File: src/rtl/eth_rx_fcs_strip_pkg.sv
// Shared constants, types and CRC-32 helpers for the receive FCS checker/stripper.
package eth_rx_fcs_strip_pkg;

   localparam logic [31:0] CRC32_INIT    = 32'hFFFF_FFFF;
   localparam logic [31:0] CRC32_POLY    = 32'h04C1_1DB7;
   localparam logic [31:0] CRC32_RESIDUE = 32'hC704_DD7B;
   localparam int          ETH_MIN_FRAME = 64;
   localparam int          ETH_MAX_FRAME = 1518;
   localparam int          FCS_BYTES     = 4;

   typedef struct packed {
      logic       valid;
      logic       first;
      logic       last;
      logic [7:0] data;
   } outBeat_t;

   function automatic logic [31:0] bitrev32(input logic [31:0] v);
      logic [31:0] r;
      r = '0;
      for (int i = 0; i < 32; i++) begin
         r[i] = v[31-i];
      end
      return r;
   endfunction

   localparam logic [31:0] CRC32_POLY_REFL = bitrev32(CRC32_POLY);

   // The register is kept in reflected (LSB-first) order, matching Ethernet bit order.
   function automatic logic [31:0] crc32Byte(input logic [31:0] crc, input logic [7:0] data);
      logic [31:0] c;
      c = crc;
      for (int i = 0; i < 8; i++) begin
         if (c[0] ^ data[i]) begin
            c = (c >> 1) ^ CRC32_POLY_REFL;
         end else begin
            c = c >> 1;
         end
      end
      return c;
   endfunction

endpackage

File: src/rtl/eth_rx_fcs_strip_crc.sv
// Byte-wise reflected CRC-32 engine; o_match flags the good-frame residue.
module eth_rx_fcs_strip_crc
   import eth_rx_fcs_strip_pkg::*;
(
   input  logic       clk,
   input  logic       rst,
   input  logic       i_gate,
   input  logic       i_first,
   input  logic [7:0] i_data,
   output logic       o_match
);

   logic [31:0] r_crc;
   logic [31:0] w_seed;

   // A frame-start byte always seeds from init, so a stale register can never leak in.
   assign w_seed = i_first ? CRC32_INIT : r_crc;

   always_ff @(posedge clk) begin
      if (rst) begin
         r_crc <= CRC32_INIT;
      end else if (i_gate) begin
         r_crc <= crc32Byte(w_seed, i_data);
      end
   end

   assign o_match = (bitrev32(r_crc) == CRC32_RESIDUE);

endmodule

File: src/rtl/eth_rx_fcs_strip.sv
// Receive-side Ethernet FCS checker: strips the 4 trailing FCS bytes through a
// 4-byte delay line and posts a per-frame status strobe.
module eth_rx_fcs_strip
   import eth_rx_fcs_strip_pkg::*;
#(
   parameter int MIN_LEN = ETH_MIN_FRAME,
   parameter int MAX_LEN = ETH_MAX_FRAME,
   parameter int LEN_W   = 11
) (
   input  logic             clk,
   input  logic             rst,
   input  logic [7:0]       in_data,
   input  logic             in_valid,
   input  logic             in_last,
   output logic [7:0]       out_data,
   output logic             out_valid,
   output logic             out_first,
   output logic             out_last,
   output logic             stat_valid,
   output logic             stat_crc_ok,
   output logic             stat_runt,
   output logic             stat_giant,
   output logic [LEN_W-1:0] stat_len
);

   localparam logic [LEN_W-1:0] LEN_SAT = '1;

   logic             r_frameStart;
   logic [2:0]       r_fill;
   logic [LEN_W-1:0] r_byteCount;
   logic [3:0][7:0]  r_delay;
   logic             r_emitted;
   outBeat_t         r_outBeat;
   logic             r_statValid;
   logic             r_statRunt;
   logic             r_statGiant;
   logic [LEN_W-1:0] r_statLen;

   logic [LEN_W-1:0] w_lenNext;
   logic             w_emit;
   logic             w_crcMatch;
   logic             w_endFrame;

   assign w_lenNext  = r_frameStart ? LEN_W'(1)
                     : ((r_byteCount == LEN_SAT) ? LEN_SAT : r_byteCount + LEN_W'(1));
   assign w_emit     = in_valid && (r_fill == 3'd4);
   assign w_endFrame = in_valid && in_last;

   eth_rx_fcs_strip_crc u_crc (
      .clk     (clk),
      .rst     (rst),
      .i_gate  (in_valid),
      .i_first (r_frameStart),
      .i_data  (in_data),
      .o_match (w_crcMatch)
   );

   // Delay line, fill level and byte count; the final byte empties the line so the
   // buffered FCS bytes are dropped and cannot reach the next frame.
   always_ff @(posedge clk) begin
      if (rst) begin
         r_frameStart <= 1'b1;
         r_fill       <= 3'd0;
         r_byteCount  <= '0;
         r_delay      <= '0;
         r_emitted    <= 1'b0;
      end else if (in_valid) begin
         r_delay      <= {r_delay[2:0], in_data};
         r_byteCount  <= w_lenNext;
         r_frameStart <= in_last;
         if (in_last) begin
            r_fill    <= 3'd0;
            r_emitted <= 1'b0;
         end else begin
            r_fill <= (r_fill == 3'd4) ? 3'd4 : r_fill + 3'd1;
            if (w_emit) begin
               r_emitted <= 1'b1;
            end
         end
      end
   end

   always_ff @(posedge clk) begin
      if (rst) begin
         r_outBeat   <= '0;
         r_statValid <= 1'b0;
         r_statRunt  <= 1'b0;
         r_statGiant <= 1'b0;
         r_statLen   <= '0;
      end else begin
         r_outBeat.valid <= w_emit;
         r_outBeat.first <= w_emit && !r_emitted;
         r_outBeat.last  <= w_emit && in_last;
         r_outBeat.data  <= r_delay[3];
         r_statValid     <= w_endFrame;
         if (w_endFrame) begin
            r_statLen   <= w_lenNext;
            r_statRunt  <= (w_lenNext < LEN_W'(MIN_LEN));
            r_statGiant <= (w_lenNext > LEN_W'(MAX_LEN));
         end
      end
   end

   assign out_data    = r_outBeat.data;
   assign out_valid   = r_outBeat.valid;
   assign out_first   = r_outBeat.first;
   assign out_last    = r_outBeat.last;
   assign stat_valid  = r_statValid;
   assign stat_runt   = r_statValid & r_statRunt;
   assign stat_giant  = r_statValid & r_statGiant;
   assign stat_len    = r_statValid ? r_statLen : '0;
   // Frames of FCS length or less carry no payload and are never reported as good.
   assign stat_crc_ok = r_statValid & w_crcMatch & (r_statLen > LEN_W'(FCS_BYTES));

endmodule

File: config.mk
export PLATFORM = asap7
export DESIGN_NAME = eth_rx_fcs_strip
export DESIGN_NICKNAME = d
export VERILOG_FILES = /design/src/rtl/eth_rx_fcs_strip_pkg.sv /design/src/rtl/eth_rx_fcs_strip_crc.sv /design/src/rtl/eth_rx_fcs_strip.sv
export SDC_FILE = /design/constraint.sdc
export NUM_CORES = 1
export LEC_CHECK = 0
export BUFFER_PORTS_ARGS = -buffer_cell BUFx2_ASAP7_75t_R
export CAP_MARGIN = 20
export CORE_ASPECT_RATIO = 2
export CORE_MARGIN = 1
export CORE_UTILIZATION = 40
export CORNER = BC
export CTS_CLUSTER_DIAMETER = 15
export DETAILED_ROUTE_END_ITERATION = 6
export HOLD_SLACK_MARGIN = 8.0
export PLACE_DENSITY = 0.63
export SLEW_MARGIN = 10
export SYNTH_ARGS = -nofsm -noshare
export SYNTH_HDL_FRONTEND = slang
export SYNTH_SLANG_ARGS = --single-unit
File: constraint.sdc
# times in ps, capacitances in fF
create_clock -name clk -period 280 [get_ports clk]
set_clock_uncertainty 5 [all_clocks]
set_input_delay 56 -clock clk [delete_from_list [all_inputs] [get_ports clk]]
set_output_delay 56 -clock clk [all_outputs]
set_load 0.5 [all_outputs]
==> run_results.csv, run 1 <==
group,metric,value,unit
outcome,status,"finished, violations left",
outcome,violations,"negative setup slack",
route,ant_nets,0,
synthesis,yosys_warnings,1,
global_route,grt_usage,7.45,%
floorplanning,die_w,12.0,um
global_route,overflow,0,
cells_and_area,antenna-diode-count,0,
critical_path,r2r_slack,30,ps
floorplanning,dieHeight,22.0,um
pwr,power_density,16100,nW/um2
timing,fmax,3320,MHz
synthesis,ys_async_sr_fraction,0,%
synthesis,synth_area_per_cell,0.132,um2
timing,drv_slew,0,
cts,cts_tree,"built",
synthesis,syn_inst,611,
hold_path,hold_path.class,"primary input to register",
critical_path,rr_startpoint,"r_frameStart",
floorplanning,rows,73,
route,drt_iter0_drc,135,
timing,finalHoldViolCount,0,
critical_path,crit_type,"register to output pin",
synthesis,syn-num-nets,623,
cts,ctsHtreeMaxLevel,3,
timing,fin_crit,301,ps
floorplanning,coreArea,197,um2
critical_path,cp.required,219,ps
pwr,p_leak,57.4,nW
cts,clk_latency,53,ps
cells_and_area,finalNonFillerCells,795,
global_route,grt_max_degree,65,
synthesis,synth_flop_cell,"DFFHQNx1",
hold_path,hp-start,"rst",
cells_and_area,area_growth,10.8,%
route,wl_m2,487,um
hold_path,hold_path_depth,2,
route,vias_per_cell,6.34,
global_route,grt_pass1_vias,4907,
critical_path,arrival,240,ps
synthesis,synth_area,80.4,um2
critical_path,ff2ff_path_depth,7,
route,route.detailed.drc,0,
cts,cts_buffers,9,
timing,worst_pin_slew,133,ps
cts,clock-root-buffer,"BUFx4",
cts,cts_buffer_depth,2,
critical_path,rr_endpoint,"u_crc.r_crc[21]",
cells_and_area,final_common_cell,"DFFHQNx1",
cts,numClockSinks,105,
synthesis,synth_cell_types,33,
cells_and_area,drive_gt1_share,40.8,%
placed_design,dp.cells,773,
hold_path,worstHoldEndpoint,"out_valid",
route,wl_per_cell,1.98,um
floorplanning,die-area,265,um2
cells_and_area,final_nets,656,
route,dr_wl_m4,59,um
floorplanning,num_io_pins,38,
global_route,grt_pass1_wl,2480,um
cells_and_area,final_cell_mix,"105 x DFFHQNx1, 68 x NAND2x1, 63 x INVx1",
synthesis,synth.ff_latch_count,105,
placed_design,gp_congestion,0.522,
cells_and_area,fin_area,89.1,um2
placed_design,dpl.hpwl,1180,um
timing,relSlewSlack,58.4,%
placed_design,portBuffers,37,
route,m3_length,980,um
placed_design,place_area,86.1,um2
route,first_pass_iters,4,
floorplanning,initial_core_util,40.8,%
timing,rsz0062_at_grt,"true",
timing,setup_slack,-21.2,ps
critical_path,startpoint_type,"register",
critical_path,cp_max_fo,3,
timing,finalCritPeriodShare,108,%
synthesis,yosysSeqAreaShare,38.1,%
cts,clk_pin_slew_worst_paths,23,ps
timing,setup-violations-final,1,
pwr,vdd_drop_max,4.24,mV
route,vias,5040,
job,drv_cap,0,
critical_path,critPathCaptureType,"output pin",
route,finalWirelength,1580,um
-- synthesized netlist by cell type, drive strengths merged (5+ instances only) --
master,number,share of area (%)
OR3,9,0.98
XOR2,14,2.8
AO21,42,4.6
OAI21,8,1.2
DFFHQN,105,38
AO32,5,0.73
INV,65,3.6
OR4,9,1.1
AND3,8,0.87
NOR2,41,4.5
OA21,7,0.89
NAND2,68,7.4
OR2,18,2.0
BUF,37,3.4
AND2,43,4.7
OA211,45,6.5
XNOR2,61,12
-- what timing repair did --
action / in CTS / in global routing
setup buffers: 3 / 3
hold buffers: 0 / 0
gates resized for setup: 1 / 0
setup endpoints to repair: 1 / 1
pin swaps: 7 / 0
-- layer usage --
metal	part of all wire, %	GRT usage, %
M4	3.7	1.13
M2	31	12.5
M6	0	0
M7	0	0
M3	62	19.2
M5	3.0	2.60
-- logic make-up after synthesis --
kind of cell	synth area share, %
and+or+nand+nor	24.2
xor gates and xnor gates	15.0
buffers and inverters	7.00
AOI/OAI and AO/OA	15.7
DFF	38.1
-- where the power goes --
group / leakage [nW] / switching, mW / total (mW) / internal, mW
Clock: 1.64 / 0.213 / 0.363 / 0.150
Sequential: 16.2 / 0.0433 / 0.665 / 0.622
Combinational: 39.6 / 0.170 / 0.409 / 0.239
Total: 57.4 / 0.426 / 1.44 / 1.01
-- per-stage QoR --
step                      power (mW)  TNS, ps  hold slack [ps]  util [%]  worst slack [ps]
after floorplan                 1.04        0             29.9         -              34.4
after global placement          1.08        0             31.0      43.7              26.8
after detailed placement        1.09        0             31.7      43.7              27.3
after CTS                       1.44    -24.8             9.28      45.1             -24.8
after global routing            1.47    -29.6             8.35      45.2             -29.6
final                           1.44    -21.2             11.6      45.2             -21.2
-- worst max-delay path, cell delays in order (launching register included) --
cell,delay [ps]
DFFHQNx1,45
OR4x1,29
OR4x1,27
OR4x1,30
AOI21x1,14
AND5x1,31
BUFx3,13
-- worst max path at each step --
stage	startpoint	end	slack, ps	cells past startpoint
after detailed placement	u_crc.r_crc[22]	stat_crc_ok	27	7
after global placement	u_crc.r_crc[22]	stat_crc_ok	27	7
final	u_crc.r_crc[21]	stat_crc_ok	-21	6
after floorplan	r_byteCount[1]	r_statGiant	34	7
after global routing	u_crc.r_crc[2]	stat_crc_ok	-30	7
after CTS	u_crc.r_crc[0]	stat_crc_ok	-25	6
-- state kept, by name, summed over array words and instances, names as in the netlist, 3 cells and up --
name         cells
u_crc.r_crc     32
r_delay         32
out_data         8
r_fill           3
r_statLen       11
r_byteCount     11
-- layout make-up --
| type | count | area (um2) |
|---|---|---|
| Multi-Input combinational cell | 404 | 44.1 |
| Timing Repair Buffer | 59 | 4.75 |
| Inverter | 65 | 2.87 |
| Tap cell | 146 | 4.26 |
| Sequential cell | 105 | 30.6 |
| Clock buffer | 12 | 1.50 |
| Fill cell | 986 | 108 |
| Clock inverter | 4 | 0.919 |
Power figures use the tool's default switching activity.
==> inputs of run 2 (changes only) <==
- CELL_PAD_IN_SITES_DETAIL_PLACEMENT: not set -> 1
- CELL_PAD_IN_SITES_GLOBAL_PLACEMENT: not set -> 1
- PLACE_DENSITY: 0.63 -> 0.73
- clock period: 280 -> 320 ps (I/O delays scaled with it)
==> run_results.csv, run 2 (synthesized netlist as in run 1, its figures left out) <==
group,metric,value,unit
route,vias,4973,
cells_and_area,multi_input_area,44.1,um2
cells_and_area,final_cell_mix,"104 x DFFHQNx1, 68 x NAND2x1, 63 x INVx1",
cells_and_area,antenna-diode-count,0,
route,vias_per_cell,6.34,
timing,setup_slack,4.16,ps
timing,whs,23.0,ps
cts,clk_pin_slew_worst_paths,26,ps
floorplanning,initial_core_util,40.8,%
pwr,power_density,14300,nW/um2
placed_design,dpl.hpwl,1200,um
placed_design,portBuffers,37,
cts,clk_latency,53,ps
global_route,grt_pass1_wl,2550,um
pwr,vdd_drop_max,4.45,mV
placed_design,dp.cells,764,
global_route,grt_pass1_vias,4962,
cells_and_area,fin_area,88.7,um2
placed_design,place_area,85.4,um2
critical_path,startpoint_type,"register",
floorplanning,num_io_pins,38,
timing,finalHoldViolCount,0,
cts,clock-root-buffer,"BUFx4",
critical_path,crit_type,"register to output pin",
timing,finalCritPeriodShare,98.7,%
floorplanning,coreArea,197,um2
route,dr_wl_m4,47,um
route,route.detailed.drc,0,
cts,ctsHtreeMaxLevel,3,
route,wl_m2,526,um
placed_design,pre_cts_slack,55.2,ps
global_route,grt_max_degree,94,
route,m3_length,1010,um
hold_path,hold_path.class,"primary input to register",
placed_design,gp_congestion,0.547,
cells_and_area,top_regs,"r_delay x32, u_crc.r_crc x32",
cts,numClockSinks,105,
floorplanning,rows,73,
critical_path,critPathCaptureType,"output pin",
cells_and_area,drive_gt1_share,40.1,%
cts,cts_buffers,9,
floorplanning,die-area,265,um2
timing,rsz0062_at_grt,"true",
cts,cts_buffer_depth,2,
cells_and_area,utilization,45.0,%
cells_and_area,area_growth,10.3,%
cells_and_area,n_fill_cell,1240,
timing,fmax,3170,MHz
outcome,status,"finished clean",
route,drt_iter0_drc,122,
pwr,total_power,1.27,mW
critical_path,arrival,247,ps
pwr,p_leak,56.6,nW
cts,cts_tree,"built",
timing,setup-violations-final,0,
route,ant_nets,0,
floorplanning,dieHeight,22.0,um
timing,setup_tns,0,ps
critical_path,r2r_slack,56,ps
cells_and_area,final_nets,646,
floorplanning,die_w,12.0,um
timing,fin_crit,316,ps
job,drv_cap,0,
global_route,overflow,0,
route,wl_per_cell,2.10,um
global_route,grt_usage,7.72,%
cells_and_area,regArea,30.6,um2
cells_and_area,final_common_cell,"DFFHQNx1",
critical_path,cp.required,251,ps
critical_path,cp_max_fo,3,
timing,worst_pin_slew,192,ps
route,finalWirelength,1650,um
route,first_pass_iters,4,
timing,drv_slew,0,
cells_and_area,finalNonFillerCells,785,
timing,relSlewSlack,40.1,%
run 2: cell types whose count changed in the layout (fill, tap and decap cells not counted), sizes merged:
cell,delta
BUF,-11
CKINVDC,+2
INV,-1
run 2: repair_timing:
item                                    CTS  global route
endpoints found under the setup margin    1             1
setup buffers                             2             3
pin swaps                                 0             6
hold buffers                              0             0
gates resized for setup                   0             2
run 2: cell type report:
class                      count  area share [%]
clock inverter                 5            1.59
multi-input combinational    404            49.8
clock buffer                  11            1.61
timing repair buffer          49            4.44
inverter                      65            3.24
tap                          146            4.80
sequential                   105            34.5
run 2: routing by layer:
metal  up-vias  global-route usage [%]  part of all wire, %
M1        2025                       -                    -
M2        2772                    12.8                   32
M3         123                    19.5                   61
M4          53                    1.47                  2.9
M5           0                    3.05                  3.9
M6           0                       0                    0
M7           -                       0                    0
run 2: path summary, 6_finish.rpt:
kind,from,end,depth (start not counted)
worst min register to register,r_delay[28],out_data[4],1
worst max-delay path,u_crc.r_crc[21],stat_crc_ok,6
worst min-delay path,in_last,out_last,2
worst max register to register,r_frameStart,u_crc.r_crc[17],7
run 2: power by group:
group	internal (mW)	leakage [nW]	switching [mW]	total [mW]
clock	0.130	1.70	0.196	0.327
combinational	0.207	38.7	0.150	0.356
sequential	0.544	16.2	0.0386	0.583
total	0.881	56.6	0.385	1.27
run 2: critical path: stages (launching register included):
cell	delay, ps
DFFHQNx1	45
OR4x1	30
OR4x1	27
OR4x1	30
AOI21x1	15
AND5x1	31
BUFx3	13
==> inputs of run 3 (changes only) <==
- CELL_PAD_IN_SITES_DETAIL_PLACEMENT: 1 -> not set
- CELL_PAD_IN_SITES_GLOBAL_PLACEMENT: 1 -> not set
- PLACE_DENSITY: 0.73 -> 0.63
==> run_results.csv, run 3 (synthesized netlist as in run 1, its figures left out) <==
group,metric,value,unit
cts,cts_buffers,9,
cts,clk_pin_slew_worst_paths,25,ps
route,drt_iter0_drc,153,
job,drv_cap,0,
pwr,power_density,14700,nW/um2
critical_path,cp_max_fo,2,
cts,cts_buffer_depth,2,
timing,relSlewSlack,65.3,%
cells_and_area,final_nets,650,
outcome,status,"finished clean",
critical_path,arrival,247,ps
timing,fmax,3170,MHz
critical_path,crit_type,"register to output pin",
global_route,grt_usage,7.32,%
floorplanning,die-area,265,um2
critical_path,startpoint_type,"register",
pwr,total_power,1.30,mW
cells_and_area,final_cell_mix,"105 x DFFHQNx1, 68 x NAND2x1, 63 x INVx1",
cells_and_area,multi_input_area,44.1,um2
critical_path,crit_chain,"INVx1 > OR4x1 > OR5x1 > INVx1 > AND5x1 > AND5x1 > BUFx3",
critical_path,r2r_slack,49,ps
critical_path,crit_start,"u_crc.r_crc[2]",
critical_path,rr_endpoint,"u_crc.r_crc[20]",
timing,setup_slack,4.43,ps
critical_path,critPathSlowestCell,"DFFHQNx1",
cells_and_area,final_common_cell,"DFFHQNx1",
critical_path,ff2ff_path_depth,7,
route,vias_per_cell,6.37,
timing,drv_slew,0,
floorplanning,rows,73,
route,wl_m2,503,um
cells_and_area,drive_gt1_share,40.3,%
route,maxUsedRoutingLayer,"M5",
floorplanning,die_w,12.0,um
timing,finalHoldViolCount,0,
placed_design,pre_cts_slack,47.2,ps
floorplanning,coreArea,197,um2
critical_path,rr_startpoint,"r_frameStart",
cts,numClockSinks,105,
hold_path,hold_path.class,"primary input to register",
floorplanning,num_io_pins,38,
timing,fin_crit,316,ps
timing,finalCritPeriodShare,98.6,%
placed_design,portBuffers,37,
placed_design,dpl.hpwl,1140,um
cts,clk_latency,53,ps
timing,rsz0062_at_grt,"true",
route,dr_wl_m4,51,um
route,wl_per_cell,1.96,um
cells_and_area,finalNonFillerCells,789,
critical_path,cp.required,251,ps
cts,cts_tree,"built",
pwr,p_leak,57.2,nW
cells_and_area,top_regs,"r_delay x32, u_crc.r_crc x32",
route,m3_length,943,um
cts,postCtsHoldBufs,0,
critical_path,worst-path-buf-inv,3,
route,vias,5024,
cells_and_area,regArea,30.6,um2
floorplanning,dieHeight,22.0,um
global_route,overflow,0,
route,route.detailed.drc,0,
route,ant_nets,0,
pwr,vdd_drop_max,3.66,mV
critical_path,cp.depth,7,
timing,worst_pin_slew,111,ps
global_route,grt_pass1_wl,2420,um
cts,clock-root-buffer,"BUFx4",
critical_path,critPathCaptureType,"output pin",
global_route,grt_max_degree,47,
route,finalWirelength,1550,um
floorplanning,initial_core_util,40.8,%
route,first_pass_iters,4,
cells_and_area,n_fill_cell,983,
timing,setup_tns,0,ps
placed_design,gp_congestion,0.546,
critical_path,cp_top_family,"simple AND/OR/NAND/NOR gates",
global_route,grt_pass1_vias,4809,
timing,setup-violations-final,0,
critical_path,cpPeakStageDelay,43,ps
placed_design,dp.cells,767,
cts,ctsHtreeMaxLevel,3,
critical_path,crit_end,"stat_crc_ok",
cells_and_area,antenna-diode-count,0,
cells_and_area,area_growth,10.3,%
-- run 3: worst min path at each step --
stage	startpoint	end	slack, ps	cells after the start
after global placement	r_emitted	r_emitted	31	1
after CTS	in_last	out_last	20	2
after global routing	in_last	out_last	19	2
after detailed placement	r_delay[28]	out_data[4]	32	1
after floorplan	r_emitted	r_emitted	30	1
final	in_last	out_last	23	2
-- run 3: stage by stage --
step	hold WS, ps	instance area [um2]	util [%]
2_1_floorplan	29.9	80.4	-
3_3_place_gp	30.9	85.5	43.4
3_5_place_dp	31.7	85.5	43.4
4_1_cts	19.9	88.5	45.0
5_1_grt	19.0	88.7	45.0
6_report	22.7	88.7	45.0
-- run 3: what timing repair did --
item,4_1_cts,5_1_grt
pin swaps,5,5
resized for setup,1,0
endpoints found under the hold margin,0,0
setup buffers,4,2
setup endpoints to repair,1,1
-- run 3: layout make-up --
type | instances | share of cell area, %
Inverter | 65 | 3.24
Clock buffer | 12 | 2.15
Timing Repair Buffer | 53 | 4.70
Multi-Input combinational cell | 404 | 49.8
Clock inverter | 4 | 0.822
Sequential cell | 105 | 34.5
Tap cell | 146 | 4.80
-- run 3: power breakdown --
part	leakage (nW)	internal, mW	switching [mW]
clock network	2.14	0.172	0.194
logic	38.8	0.206	0.146
registers	16.2	0.544	0.0396
-- run 3: routing by layer --
layer | GRT usage (%) | up-vias
M1 | - | 2032
M2 | 12.6 | 2795
M3 | 18.2 | 155
M4 | 1.63 | 42
M5 | 2.50 | 0
M6 | 0 | 0
M7 | 0 | -
